$ cat src/rtl/uart_rx_fifo.sv
// rtl/uart_rx_fifo.sv - receive byte FIFO behind the UART receiver with an FWFT read port
//
// Captures rx_data on each rising edge of rx_done and buffers it in a
// DEPTH-entry FIFO. The consumer side is first-word-fall-through: rd_data
// shows the head entry whenever rd_valid is high, and rd_ready pops it.
//
// Ports:
//   clk          system clock, rising edge
//   rst          asynchronous active-low reset
//   rx_data      received byte, valid while rx_done is high
//   rx_done      byte-received strobe (only its rising edge pushes)
//   rd_data      head-of-FIFO byte, 8'h00 when empty
//   rd_valid     head entry valid (!empty)
//   rd_ready     consumer accepts the head entry
//   count        number of stored entries, 0..DEPTH
//   empty        count == 0
//   full         count == DEPTH
//   almost_full  count >= AFULL_THRESH
//   overrun      sticky, a byte was dropped because the FIFO was full
//   clr_overrun  synchronous clear of overrun
module uart_rx_fifo #(
  parameter int DEPTH        = 16,
  parameter int ADDR_W       = 4,
  parameter int AFULL_THRESH = 12
) (
  input  logic              clk,
  input  logic              rst,
  input  logic [7:0]        rx_data,
  input  logic              rx_done,
  output logic [7:0]        rd_data,
  output logic              rd_valid,
  input  logic              rd_ready,
  output logic [ADDR_W:0]   count,
  output logic              empty,
  output logic              full,
  output logic              almost_full,
  output logic              overrun,
  input  logic              clr_overrun
);

  localparam logic [ADDR_W:0] DEPTH_CNT = (ADDR_W + 1)'(DEPTH);
  localparam logic [ADDR_W:0] AFULL_CNT = (ADDR_W + 1)'(AFULL_THRESH);

  logic [7:0]        mem [DEPTH];
  logic [ADDR_W-1:0] wr_ptr;
  logic [ADDR_W-1:0] rd_ptr;
  logic [ADDR_W:0]   count_q;
  logic              rx_done_q;
  logic              armed;
  logic              overrun_q;

  logic push_req;
  logic pop;
  logic push;

  // armed stays low for the first edge after reset so that an rx_done still
  // high at release only primes rx_done_q instead of pushing a stale byte.
  assign push_req = armed && rx_done && !rx_done_q;
  assign pop      = !empty && rd_ready;
  // A pop in the same cycle frees the slot, so a full FIFO can still accept.
  assign push     = push_req && (!full || pop);

  assign count       = count_q;
  assign empty       = (count_q == '0);
  assign full        = (count_q == DEPTH_CNT);
  assign almost_full = (count_q >= AFULL_CNT);
  assign rd_valid    = !empty;
  assign rd_data     = empty ? 8'h00 : mem[rd_ptr];
  assign overrun     = overrun_q;

  always_ff @(posedge clk) begin
    if (push) begin
      mem[wr_ptr] <= rx_data;
    end
  end

  always_ff @(posedge clk or negedge rst) begin
    if (!rst) begin
      wr_ptr    <= '0;
      rd_ptr    <= '0;
      count_q   <= '0;
      rx_done_q <= 1'b0;
      armed     <= 1'b0;
      overrun_q <= 1'b0;
    end else begin
      armed     <= 1'b1;
      rx_done_q <= rx_done;

      if (push) begin
        wr_ptr <= wr_ptr + 1'b1;
      end
      if (pop) begin
        rd_ptr <= rd_ptr + 1'b1;
      end

      case ({push, pop})
        2'b10:   count_q <= count_q + 1'b1;
        2'b01:   count_q <= count_q - 1'b1;
        default: count_q <= count_q;
      endcase

      // A new drop takes priority over a clear in the same cycle.
      if (push_req && full && !pop) begin
        overrun_q <= 1'b1;
      end else if (clr_overrun) begin
        overrun_q <= 1'b0;
      end
    end
  end

endmodule

$ cat config.mk
export PLATFORM = asap7
export DESIGN_NAME = uart_rx_fifo
export DESIGN_NICKNAME = d
export VERILOG_FILES = /design/src/rtl/uart_rx_fifo.sv
export SDC_FILE = /design/constraint.sdc
export NUM_CORES = 1
export LEC_CHECK = 0
export BUFFER_PORTS_ARGS = -buffer_cell BUFx2_ASAP7_75t_R
export CAP_MARGIN = 20
export CORE_MARGIN = 0.75
export CORE_UTILIZATION = 65
export CORNER = BC
export CTS_BUF_LIST = BUFx16f_ASAP7_75t_R
export DETAILED_ROUTE_END_ITERATION = 10
export PLACE_DENSITY = 0.95
export SLEW_MARGIN = 40
export SYNTH_ARGS = -nofsm -noshare
export SYNTH_HDL_FRONTEND = slang
export SYNTH_SLANG_ARGS = --single-unit
$ cat constraint.sdc
# times in ps, capacitances in fF
create_clock -name clk -period 435 [get_ports clk]
set_input_delay 87 -clock clk [delete_from_list [all_inputs] [get_ports clk]]
set_output_delay 87 -clock clk [all_outputs]
set_load 10 [all_outputs]
==> impl_results.md, run 1 <==
- Syn-to-layout area delta: 6.184%
- First-pass DRT Iterations: 4
- Worst setup margin: 67.72 ps
- Cell area power density: 26,060 nW/µm²
- CTS Buf Count: 17
- # setup viols final: 0
- CTS clk-pin slew, worst paths: 10 ps
- Pins Over Slew Limit: 0
- YS warnings: 1
- Fmax: 2723 MHz
- 1st-iter DRT viols: 155
- Final Net Count: 794
- Fin crit period: 367.3 ps
- Setup CP Type: reg -> out
- WL M3: 980 µm
- Commonest non-fill, non-tap cells in the layout: NAND2x1, OA21x2, DFFHQNx1, INVx1, AND2x2
- Critical Path AT: 280 ps
- Setup WS pre-CTS: 127.7 ps
- Drt wl/cell: 2.209 µm
- Clock Latency Late Sink: 50 ps
- Worst Path Buf+Inv: 2
- Hold Crit Class: in -> reg
- Max_slew headroom: 0.6336
- FP Rows: 46
- Outcome: finished clean
- Starting Density: 0.6623
- Number of synthesized register bits: 144
- HPWL after DPL: 1266 µm
- Die Y: 14.12 µm
- Vias: 6,878
- H-tree depth: 4
- First-pass GRT wire length: 3074 µm
- Mean post-synth cell area: 0.1337 µm²
- # diodes: 0
- Final WL: 1953 µm
- DIE AREA: 199.3 µm²
- Register area share after synthesis: 0.4192
- Leak: 71.39 nW
- Synth unique cells: 38
- Antenna-violating nets left: 0
- Commonest non-fill, non-tap cell in the layout: NAND2x1
- WHS: 39.91 ps
- Sum Neg Setup Slack: 0 ps
- Total Routing Usage GR: 0.1239
- Final Cell Area: 109.9 µm²
- M2 WL: 668 µm
- PostCTS Resize Cnt: 0
- CTS Hold Buffers Added: 0
- Worst Skew: 8.218 ps
- M4 WL: 254 µm
- Placed cell area: 102.5 µm²
- Critical path's slowest cell: DFFASRHQNx1
- Max IR drop VDD: 7100 µV
- Fraction of layout cells with a size suffix above 1: 0.3876
- Post-CTS setup buffer count: 0
- Cells along the critical path: BUFx3 -> AND2x2 -> AO21x1 -> OAI21x1 -> OA21x2 -> AO32x1 -> BUFx2
- Unrepaired setup endpoints after global routing: no
- Gpl congestion: 0.5788
- Fin crit share: 0.8443
- Fin cells: 884
- Crit Path Max Fanout: 47
- CP startpoint kind: flip-flop
- Post-DR vias/cell: 7.781
- Core area: 156.3 µm²
- Total gr overflow: 0
- Max clock buf depth: 2
- I/O Pins: 31
- DRC errors left: 0
- Maximum number of pins on one net before global-route repair: 50
- Largest stage delay, worst path: 46 ps
- Synth Cell Area: 103.5 µm²
- Die Width: 14.12 µm
- TritonCTS clock tree: built
- Port bufs: 30
- Cells after synthesis: 774
- CP top delay family: compound AO/OA/AOI/OAI gates
- CTS sink cnt: 144
- Number of global-route vias before repair: 6,319
- Worst EP required: 348 ps
- Placed cell count: 852
- Fin. Hold Viols: 0
- Element type at the critical path end: output pin
- CTS root buffer: BUFx16f
- Max-Cap Viols: 0
- Worst-Margin Slew: 117.2 ps
==> metal layers <==
layer / vias up / global-route usage / share of wire
M4: 49 / 0.04164 / 0.13
M3: 504 / 0.2507 / 0.50
M7: - / 0 / 0
M2: 3748 / 0.2801 / 0.34
M6: 0 / 0 / 0
M5: 0 / 0.03314 / 0.025
M1: 2577 / - / -
==> cell usage after synthesis <==
library cell / instances / share of area
OR4x2: 2 / 0.0023
AO32x1: 8 / 0.0090
NOR2x1: 4 / 0.0034
AND2x2: 41 / 0.035
OR2x2: 5 / 0.0042
INVx1: 48 / 0.020
OAI21x1: 17 / 0.019
BUFx4f: 2 / 0.0023
BUFx3: 17 / 0.014
AND5x2: 1 / 0.0028
OA21x2: 146 / 0.14
XNOR2x2: 8 / 0.012
OA211x2: 30 / 0.034
AO22x1: 1 / 0.0013
OR3x2: 1 / 0.00099
AND5x1: 1 / 0.0011
AO21x1: 39 / 0.033
OR5x1: 1 / 0.0011
OR4x1: 15 / 0.015
AND3x2: 1 / 0.00099
AOI22x1: 5 / 0.0070
NAND2x1: 158 / 0.13
OR3x1: 19 / 0.016
BUFx12f: 7 / 0.018
FAx1: 2 / 0.0039
NOR2x2: 1 / 0.0014
DFFHQNx1: 128 / 0.36
NAND3x1: 1 / 0.0015
AND3x1: 2 / 0.0017
XOR2x2: 1 / 0.0015
AND4x1: 1 / 0.00099
DFFASRHQNx1: 16 / 0.059
BUFx6f: 10 / 0.014
INVx2: 1 / 0.00056
AO221x1: 1 / 0.0014
TIEHIx1: 1 / 0.00042
AND4x2: 1 / 0.0011
BUFx2: 31 / 0.022
==> worst register-to-register path, stage delays in order (launching register included) <==
cell,delay [ps]
DFFASRHQNx1,58
AND5x2,40
NOR2x1,20
AND2x2,26
FAx1,27
INVx1,15
FAx1,25
AND3x1,24
AO21x1,14
XNOR2x2,22
==> logic make-up (layout without fill, tap and decap cells) <==
| group | count (synthesis) | after routing | synth area share |
|---|---|---|---|
| buffers and inverters | 116 | 118 | 0.09114 |
| XOR/XNOR | 9 | 9 | 0.01395 |
| other | 1 | 17 | 0.0004226 |
| flip-flops | 144 | 144 | 0.4192 |
| AO/OA/AOI/OAI | 247 | 247 | 0.2486 |
| AND/OR/NAND/NOR | 255 | 255 | 0.2227 |
| adder cells (fa/ha/maj) | 2 | 2 | 0.003944 |
==> sequential cells by signal, indices dropped and copies added, names as in the netlist <==
name	flops
mem	128
rx_done_q	1
count	5
overrun	1
armed	1
rd_ptr	4
wr_ptr	4
==> layout make-up <==
cell class	instances	area, µm²
clock inverter	15	1.983
clock buffer	17	5.453
multi-input combinational	513	50.64
tap	92	2.683
fill	640	46.36
inverter	49	2.158
sequential	144	43.39
timing repair buffer	37	2.858
tie	17	0.7436
==> stage by stage <==
step | utilization | power, mW
after CTS | 0.7033 | 2.857
after floorplan | - | 2.105
after detailed placement | 0.6557 | 2.229
final | 0.7033 | 2.864
after global routing | 0.7033 | 2.929
after global placement | 0.6557 | 2.209
==> path summary, 6_finish.rpt <==
path | start | endpoint | slack (ps) | cells past startpoint
setup / recovery | rd_ptr[0]$_DFFE_PN0P_ | rd_data[5] | 68 | 7
hold / removal | rx_done | rx_done_q$_DFF_PN0_ | 40 | 1
setup reg to reg | count[3]$_DFFE_PN0P_ | count[3]$_DFFE_PN0P_ | 151 | 9
hold reg to reg | mem[10][5]$_DFFE_PP_ | mem[10][5]$_DFFE_PP_ | 45 | 2
max in group asynchronous | rst | wr_ptr[2]$_DFFE_PN0P_ | 371 | 1
min in group asynchronous | rst | rd_ptr[2]$_DFFE_PN0P_ | 45 | 1
==> power breakdown <==
group | internal (mW) | total, mW | leakage (nW) | switching, mW
Clock | 0.379 | 0.633 | 6.58 | 0.254
Sequential | 0.854 | 1.02 | 19.0 | 0.165
Combinational | 0.593 | 1.21 | 45.8 | 0.619
Total | 1.83 | 2.86 | 71.4 | 1.04
Power figures use the tool's default switching activity.
==> run 2, diff against run 1 <==
--- a/config.mk
+++ b/config.mk
@@ -5,14 +5,15 @@
 export SDC_FILE = /design/constraint.sdc
 export NUM_CORES = 1
 export LEC_CHECK = 0
+export ABC_AREA = 1
 export BUFFER_PORTS_ARGS = -buffer_cell BUFx2_ASAP7_75t_R
 export CAP_MARGIN = 20
 export CORE_MARGIN = 0.75
-export CORE_UTILIZATION = 65
+export CORE_UTILIZATION = 56
 export CORNER = BC
 export CTS_BUF_LIST = BUFx16f_ASAP7_75t_R
 export DETAILED_ROUTE_END_ITERATION = 10
-export PLACE_DENSITY = 0.95
+export PLACE_DENSITY = 0.89
 export SLEW_MARGIN = 40
 export SYNTH_ARGS = -nofsm -noshare
 export SYNTH_HDL_FRONTEND = slang
==> constraint.sdc (replaced) <==
# times in ps, capacitances in fF
create_clock -name clk -period 310 [get_ports clk]
set_input_delay 62 -clock clk [delete_from_list [all_inputs] [get_ports clk]]
set_output_delay 62 -clock clk [all_outputs]
set_load 10 [all_outputs]
==> impl_results.md, run 2 <==
- Outcome: finished with violations
- Violated checks: setup timing
- FP Rows: 52
- Final Net Count: 931
- Clock Latency Late Sink: 50 ps
- Critical Path AT: 252 ps
- H-tree depth: 4
- YS warnings: 1
- CTS Buf Count: 17
- CTS root buffer: BUFx16f
- Hold Crit Class: in -> async
- Cells along the critical path: BUFx3 -> INVx3 -> BUFx10 -> NAND2x1 -> AO21x1 -> AOI21x1 -> OAI21x1 -> AOI21x1 -> BUFx3
- Max IR drop VDD: 18,930 µV
- Seq pwr share: 0.315
- XOR/XNOR share of the synthesized area: 0.01257
- Complex-gate fraction of the synthesized area: 0.3029
- Drt wl/cell: 2.092 µm
- Cells after synthesis: 884
- P_int: 2.753 mW
- Psw: 1.963 mW
- Final WL: 2159 µm
- Synth unique cells: 28
- DRC errors left: 0
- Fin crit period: 313.7 ps
- Leak: 72.80 nW
- Syn-to-layout area delta: 9.559%
- Net Sw Frac: 0.4163
- Max FFs per register: 128
- Combinational power share: 0.495
- Fraction of layout cells with a size suffix above 1: 0.1800
- Reg-to-reg endpoint: count[3]$_DFFE_PN0P_
- Fin crit share: 1.012
- Placed cell count: 997
- Mean post-synth cell area: 0.1299 µm²
- M2 WL: 816 µm
- Maximum number of pins on one net before global-route repair: 66
- Worst Skew: 9.011 ps
- Max-Cap Viols: 0
- Number of global-route vias before repair: 7,064
- Register area share after synthesis: 0.3778
- Vias: 7,561
- Fin cells: 1,032
- First-pass DRT Iterations: 4
- Worst setup margin: -3.661 ps
- Core area: 200.9 µm²
- Largest family of logic cells by synthesized area: compound AO/OA/AOI/OAI gates
- WL M3: 1082 µm
- M4 WL: 228 µm
- Reg-to-Reg Start: count[3]$_DFFE_PN0P_
- Commonest non-fill, non-tap cell in the layout: DFFHQNx1
- Max_slew headroom: 0.5352
- FILL cells: 916
- Total Routing Usage GR: 0.1105
- Primary FF master, synth: DFFHQNx1
- Synth top area share: 0.3250
- Synth Cell Area: 114.9 µm²
- CTS Hold Buffers Added: 0
- Adder-Cell Fraction of Synth Area: 0.003554
- WHS: 17.55 ps
- Element type at the critical path end: output pin
- Die Y: 15.82 µm
- FFs w/ async S/R, synth: 0.1111
- Port bufs: 30
- Reg with most FFs: mem
- Number of synthesized register bits: 144
- Worst Reg-to-Reg Cells: 12
- Post-DR vias/cell: 7.327
- Placed cell area: 117.9 µm²
- Fin. Hold Viols: 0
- HPWL after DPL: 1440 µm
- First-pass GRT wire length: 3488 µm
- Count leader, synth: DFFHQNx1
- CP startpoint kind: flip-flop
- Worst R2R Setup Slack: 17 ps
- Register area: 43.39 µm²
- # diodes: 0
- Total gr overflow: 0
- I/O Pins: 31
- # setup viols final: 5
- 1st-iter DRT viols: 140
- Crit Path Max Fanout: 34
- Commonest non-fill, non-tap cells in the layout: DFFHQNx1, NAND2x1, AO21x1, OAI21x1, INVx1
- Cell area power density: 37,470 nW/µm²
- Synth area leader: DFFHQNx1
- Critical path's slowest cell: DFFASRHQNx1
- Post-synth top cells: DFFHQNx1, NAND2x1, AO21x1, OAI21x1, INVx1
- Area of the multi-input gates: 61.89 µm²
- Top cells by area, synth: DFFHQNx1, OAI21x1, NAND2x1, AO21x1, AOI21x1
- Fmax: 3188 MHz
- Setup CP Type: reg -> out
- Max clock buf depth: 2
- DIE AREA: 250.3 µm²
- Gpl congestion: 0.5646
- Pins Over Slew Limit: 0
- Die Width: 15.82 µm
- Final Cell Area: 125.8 µm²
- TritonCTS clock tree: built
- Simple-Gate Fraction of Synth Area: 0.2193
- Worst-Margin Slew: 148.7 ps
- Largest stage delay, worst path: 45 ps
- CTS sink cnt: 144
- Starting Density: 0.5717
- Clock share of power: 0.190
- CTS clk-pin slew, worst paths: 10 ps
- Antenna-violating nets left: 0
- Worst EP required: 248 ps
-- run 2: what timing repair did --
item / in CTS / in global routing
endpoints found under the setup margin: 8 / 8
setup buffers: 0 / 2
resized for setup: 6 / 21
gates cloned: 0 / 1
pin swaps: 0 / 1
-- run 2: worst max-delay path by stage --
| stage | start | endpoint | slack, ps |
|---|---|---|---|
| finish | rd_ptr[0]$_DFFE_PN0P_ | rd_data[5] | -4 |
| global route | rd_ptr[0]$_DFFE_PN0P_ | rd_data[5] | -1 |
| CTS | rd_ptr[0]$_DFFE_PN0P_ | rd_data[3] | 0.6 |
| detailed placement | rx_done | count[3]$_DFFE_PN0P_ | 13 |
| global placement | rx_done | count[3]$_DFFE_PN0P_ | 19 |
| floorplan | count[3]$_DFFE_PN0P_ | count[3]$_DFFE_PN0P_ | 12 |
-- run 2: metal layers --
metal / global-route usage / part of all wire / up-vias
M7: 0 / 0 / -
M6: 0 / 0 / 0
M5: 0.02292 / 0.014 / 0
M4: 0.02649 / 0.11 / 37
M3: 0.2250 / 0.50 / 459
M2: 0.2632 / 0.38 / 4144
M1: - / - / 2921
-- run 2: critical path: cells and delay by family, from the launching register on --
family          cells  cell delay (ps)
buf+inv             4               70
compound gates      4               47
simple gates        1               17
flops               1               45
-- run 2: cell type report --
cell class | instances | area share
Multi-Input combinational cell | 582 | 0.4918
Tap cell | 104 | 0.02410
Timing Repair Buffer | 55 | 0.04356
Clock inverter | 13 | 0.008458
Sequential cell | 144 | 0.3448
Tie cell | 17 | 0.005909
Clock buffer | 18 | 0.04588
Inverter | 99 | 0.03545
-- run 2: logic make-up after synthesis --
kind of cell	count (synthesis)
compound gates	334
xor+xnor	9
fa+ha+maj	2
buf+inv	157
flops	144
other cells	1
simple gates	237
-- run 2: per-stage QoR --
step	total power, mW	setup TNS, ps	util	worst slack, ps
2_1_floorplan	3.502	0	-	11.61
5_1_grt	4.845	-3.628	0.6263	-1.128
3_5_place_dp	3.748	0	0.5866	12.88
3_3_place_gp	3.719	0	0.5866	19.22
4_1_cts	4.646	0	0.6216	0.5538
6_report	4.716	-14.27	0.6263	-3.661
-- run 2: power by group through the flow --
stage	combinational [mW]	sequential, mW	clock (mW)
2_1_floorplan	2.03	1.47	0
3_3_place_gp	2.22	1.50	0
3_5_place_dp	2.24	1.50	0
4_1_cts	2.26	1.49	0.896
5_1_grt	2.43	1.50	0.918
6_report	2.33	1.48	0.897
==> run 3, diff against run 2 <==
--- a/config.mk
+++ b/config.mk
@@ -5,7 +5,6 @@
 export SDC_FILE = /design/constraint.sdc
 export NUM_CORES = 1
 export LEC_CHECK = 0
-export ABC_AREA = 1
 export BUFFER_PORTS_ARGS = -buffer_cell BUFx2_ASAP7_75t_R
 export CAP_MARGIN = 20
 export CORE_MARGIN = 0.75
==> impl_results.md, run 3 (synthesis gave the netlist of run 1 again) <==
- Leak: 74.53 nW
- Clock share of power: 0.206
- Register area: 43.39 µm²
- Reg with most FFs: mem
- Critical Path AT: 248 ps
- CTS clk-pin slew, worst paths: 9 ps
- CP endpoint: rd_data[7]
- Commonest non-fill, non-tap cells in the layout: NAND2x1, OA21x2, DFFHQNx1, INVx1, AO21x1
- Psw: 1.468 mW
- Final WL: 1995 µm
- Max-Cap Viols: 0
- Net Sw Frac: 0.3499
- Fmax: 3226 MHz
- Crit Path Max Fanout: 16
- FP Rows: 50
- Reg-to-reg endpoint: count[3]$_DFFE_PN0P_
- Final Net Count: 811
- Worst EP required: 248 ps
- Element type at the critical path end: output pin
- Combinational power share: 0.455
- TritonCTS clock tree: built
- Port bufs: 30
- FILL cells: 834
- Core area: 183.0 µm²
- Clock Latency Late Sink: 50 ps
- Area of the multi-input gates: 50.93 µm²
- Starting Density: 0.5657
- Crit. Startpoint: rd_ptr[0]$_DFFE_PN0P_
- Worst R2R Setup Slack: 35 ps
- Unrepaired setup endpoints after global routing: yes
- Number of global-route vias before repair: 6,150
- M2 WL: 707 µm
- Vias: 6,951
- # diodes: 0
- Reg-to-Reg Start: count[2]$_DFFE_PN0P_
- Fin. Hold Viols: 0
- Fraction of layout cells with a size suffix above 1: 0.4035
- Cell area power density: 37,260 nW/µm²
- P_int: 2.727 mW
- Max IR drop VDD: 9889 µV
- Total Routing Usage GR: 0.1059
- # setup viols final: 0
- CP startpoint kind: flip-flop
- Commonest non-fill, non-tap cell in the layout: NAND2x1
- CTS Hold Buffers Added: 0
- DRC errors left: 0
- WHS: 16.02 ps
- H-tree depth: 4
- Total gr overflow: 0
- Max clock buf depth: 2
- Seq pwr share: 0.339
- Max FFs per register: 128
- Max layer used: M5
- HPWL after DPL: 1235 µm
- Worst Skew: 10.35 ps
- M4 WL: 248 µm
- CTS sink cnt: 144
- Die Y: 15.10 µm
- Pins Over Slew Limit: 0
- Fin crit period: 310.0 ps
- Placed cell count: 866
- CTS root buffer: BUFx16f
- Gpl congestion: 0.5667
- Setup CP Type: reg -> out
- I/O Pins: 31
- WL M3: 1003 µm
- Hold Crit Class: in -> reg
- First-pass GRT wire length: 3066 µm
- Fin crit share: 0.9999
- 1st-iter DRT viols: 157
- Worst-Margin Slew: 114.4 ps
- Die Width: 15.10 µm
- Drt wl/cell: 2.197 µm
- Max_slew headroom: 0.6426
- Fin cells: 908
- Antenna-violating nets left: 0
- Outcome: finished clean
- DIE AREA: 227.9 µm²
- Post-DR vias/cell: 7.655
- CTS Buf Count: 17
- Syn-to-layout area delta: 8.805%
- Worst Reg-to-Reg Cells: 9
- First-pass DRT Iterations: 4
- Maximum number of pins on one net before global-route repair: 33
==> run 3: cell count changes in the layout (fill, tap and decap cells not counted), moves of 18 or more <==
cell / change
OR3x1: +18
OA211x2: +30
NOR2x1: -47
AOI21x1: -74
AO21x1: -84
INVx1: -46
OAI21x1: -79
NAND2x1: +34
NOR3x1: -33
OA21x2: +106
AND2x2: +30
==> run 3: power groups by stage <==
stage | registers, mW | clock network [mW] | logic [mW]
after floorplan | 1.40 | 0 | 1.55
after global placement | 1.43 | 0 | 1.70
final | 1.42 | 0.865 | 1.91
after detailed placement | 1.43 | 0 | 1.71
after CTS | 1.42 | 0.864 | 1.76
after global routing | 1.43 | 0.889 | 1.97
==> run 3: critical path, stage by stage (launching register included) <==
cell and delay, ps:
DFFASRHQNx1 50, BUFx6f 22, BUFx4 30, OA211x2 26, OR3x1 21, AO32x1 26, BUFx6f 18
==> run 3: what timing repair did <==
action | in CTS | in global routing
cloned | 1 | 6
endpoints found under the setup margin | 8 | 8
pin swaps | 0 | 8
gates resized for setup | 15 | 46
setup buffers | 3 | 3
==> run 3: routing by layer <==
| layer | track usage | vias up |
|---|---|---|
| M1 | - | 2610 |
| M2 | 0.2495 | 3808 |
| M3 | 0.2160 | 488 |
| M4 | 0.02917 | 45 |
| M5 | 0.02004 | 0 |
| M6 | 0 | 0 |
| M7 | 0 | - |
==> run 3: through the flow <==
stage | util | TNS, ps | worst slack (ps) | instance area, µm² | total power [mW]
2_1_floorplan | - | 0 | 26.28 | 104.2 | 2.953
3_3_place_gp | 0.5641 | 0 | 43.44 | 103.2 | 3.127
3_5_place_dp | 0.5641 | 0 | 39.96 | 103.2 | 3.145
4_1_cts | 0.6040 | 0 | 0.2084 | 110.5 | 4.043
5_1_grt | 0.6155 | -12.16 | -2.626 | 112.6 | 4.292
6_report | 0.6155 | 0 | 0.02084 | 112.6 | 4.196
==> run 3: how the worst min path moves through the flow <==
| stage | start | endpoint | slack (ps) | cells past startpoint |
|---|---|---|---|---|
| 2_1_floorplan | mem[10][5]$_DFFE_PP_ | mem[10][5]$_DFFE_PP_ | 43 | 2 |
| 3_3_place_gp | mem[10][5]$_DFFE_PP_ | mem[10][5]$_DFFE_PP_ | 44 | 2 |
| 3_5_place_dp | mem[10][6]$_DFFE_PP_ | mem[10][6]$_DFFE_PP_ | 44 | 2 |
| 4_1_cts | rx_done | rx_done_q$_DFF_PN0_ | 16 | 1 |
| 5_1_grt | rx_done | rx_done_q$_DFF_PN0_ | 15 | 1 |
| 6_report | rx_done | rx_done_q$_DFF_PN0_ | 16 | 1 |
==> run 3: cell type report <==
type | count | area share
Sequential cell | 144 | 0.3853
Tie cell | 17 | 0.006603
Multi-Input combinational cell | 513 | 0.4522
Clock buffer | 18 | 0.05127
Timing Repair Buffer | 54 | 0.05153
Tap cell | 100 | 0.02589
Inverter | 49 | 0.01955
Clock inverter | 13 | 0.007639
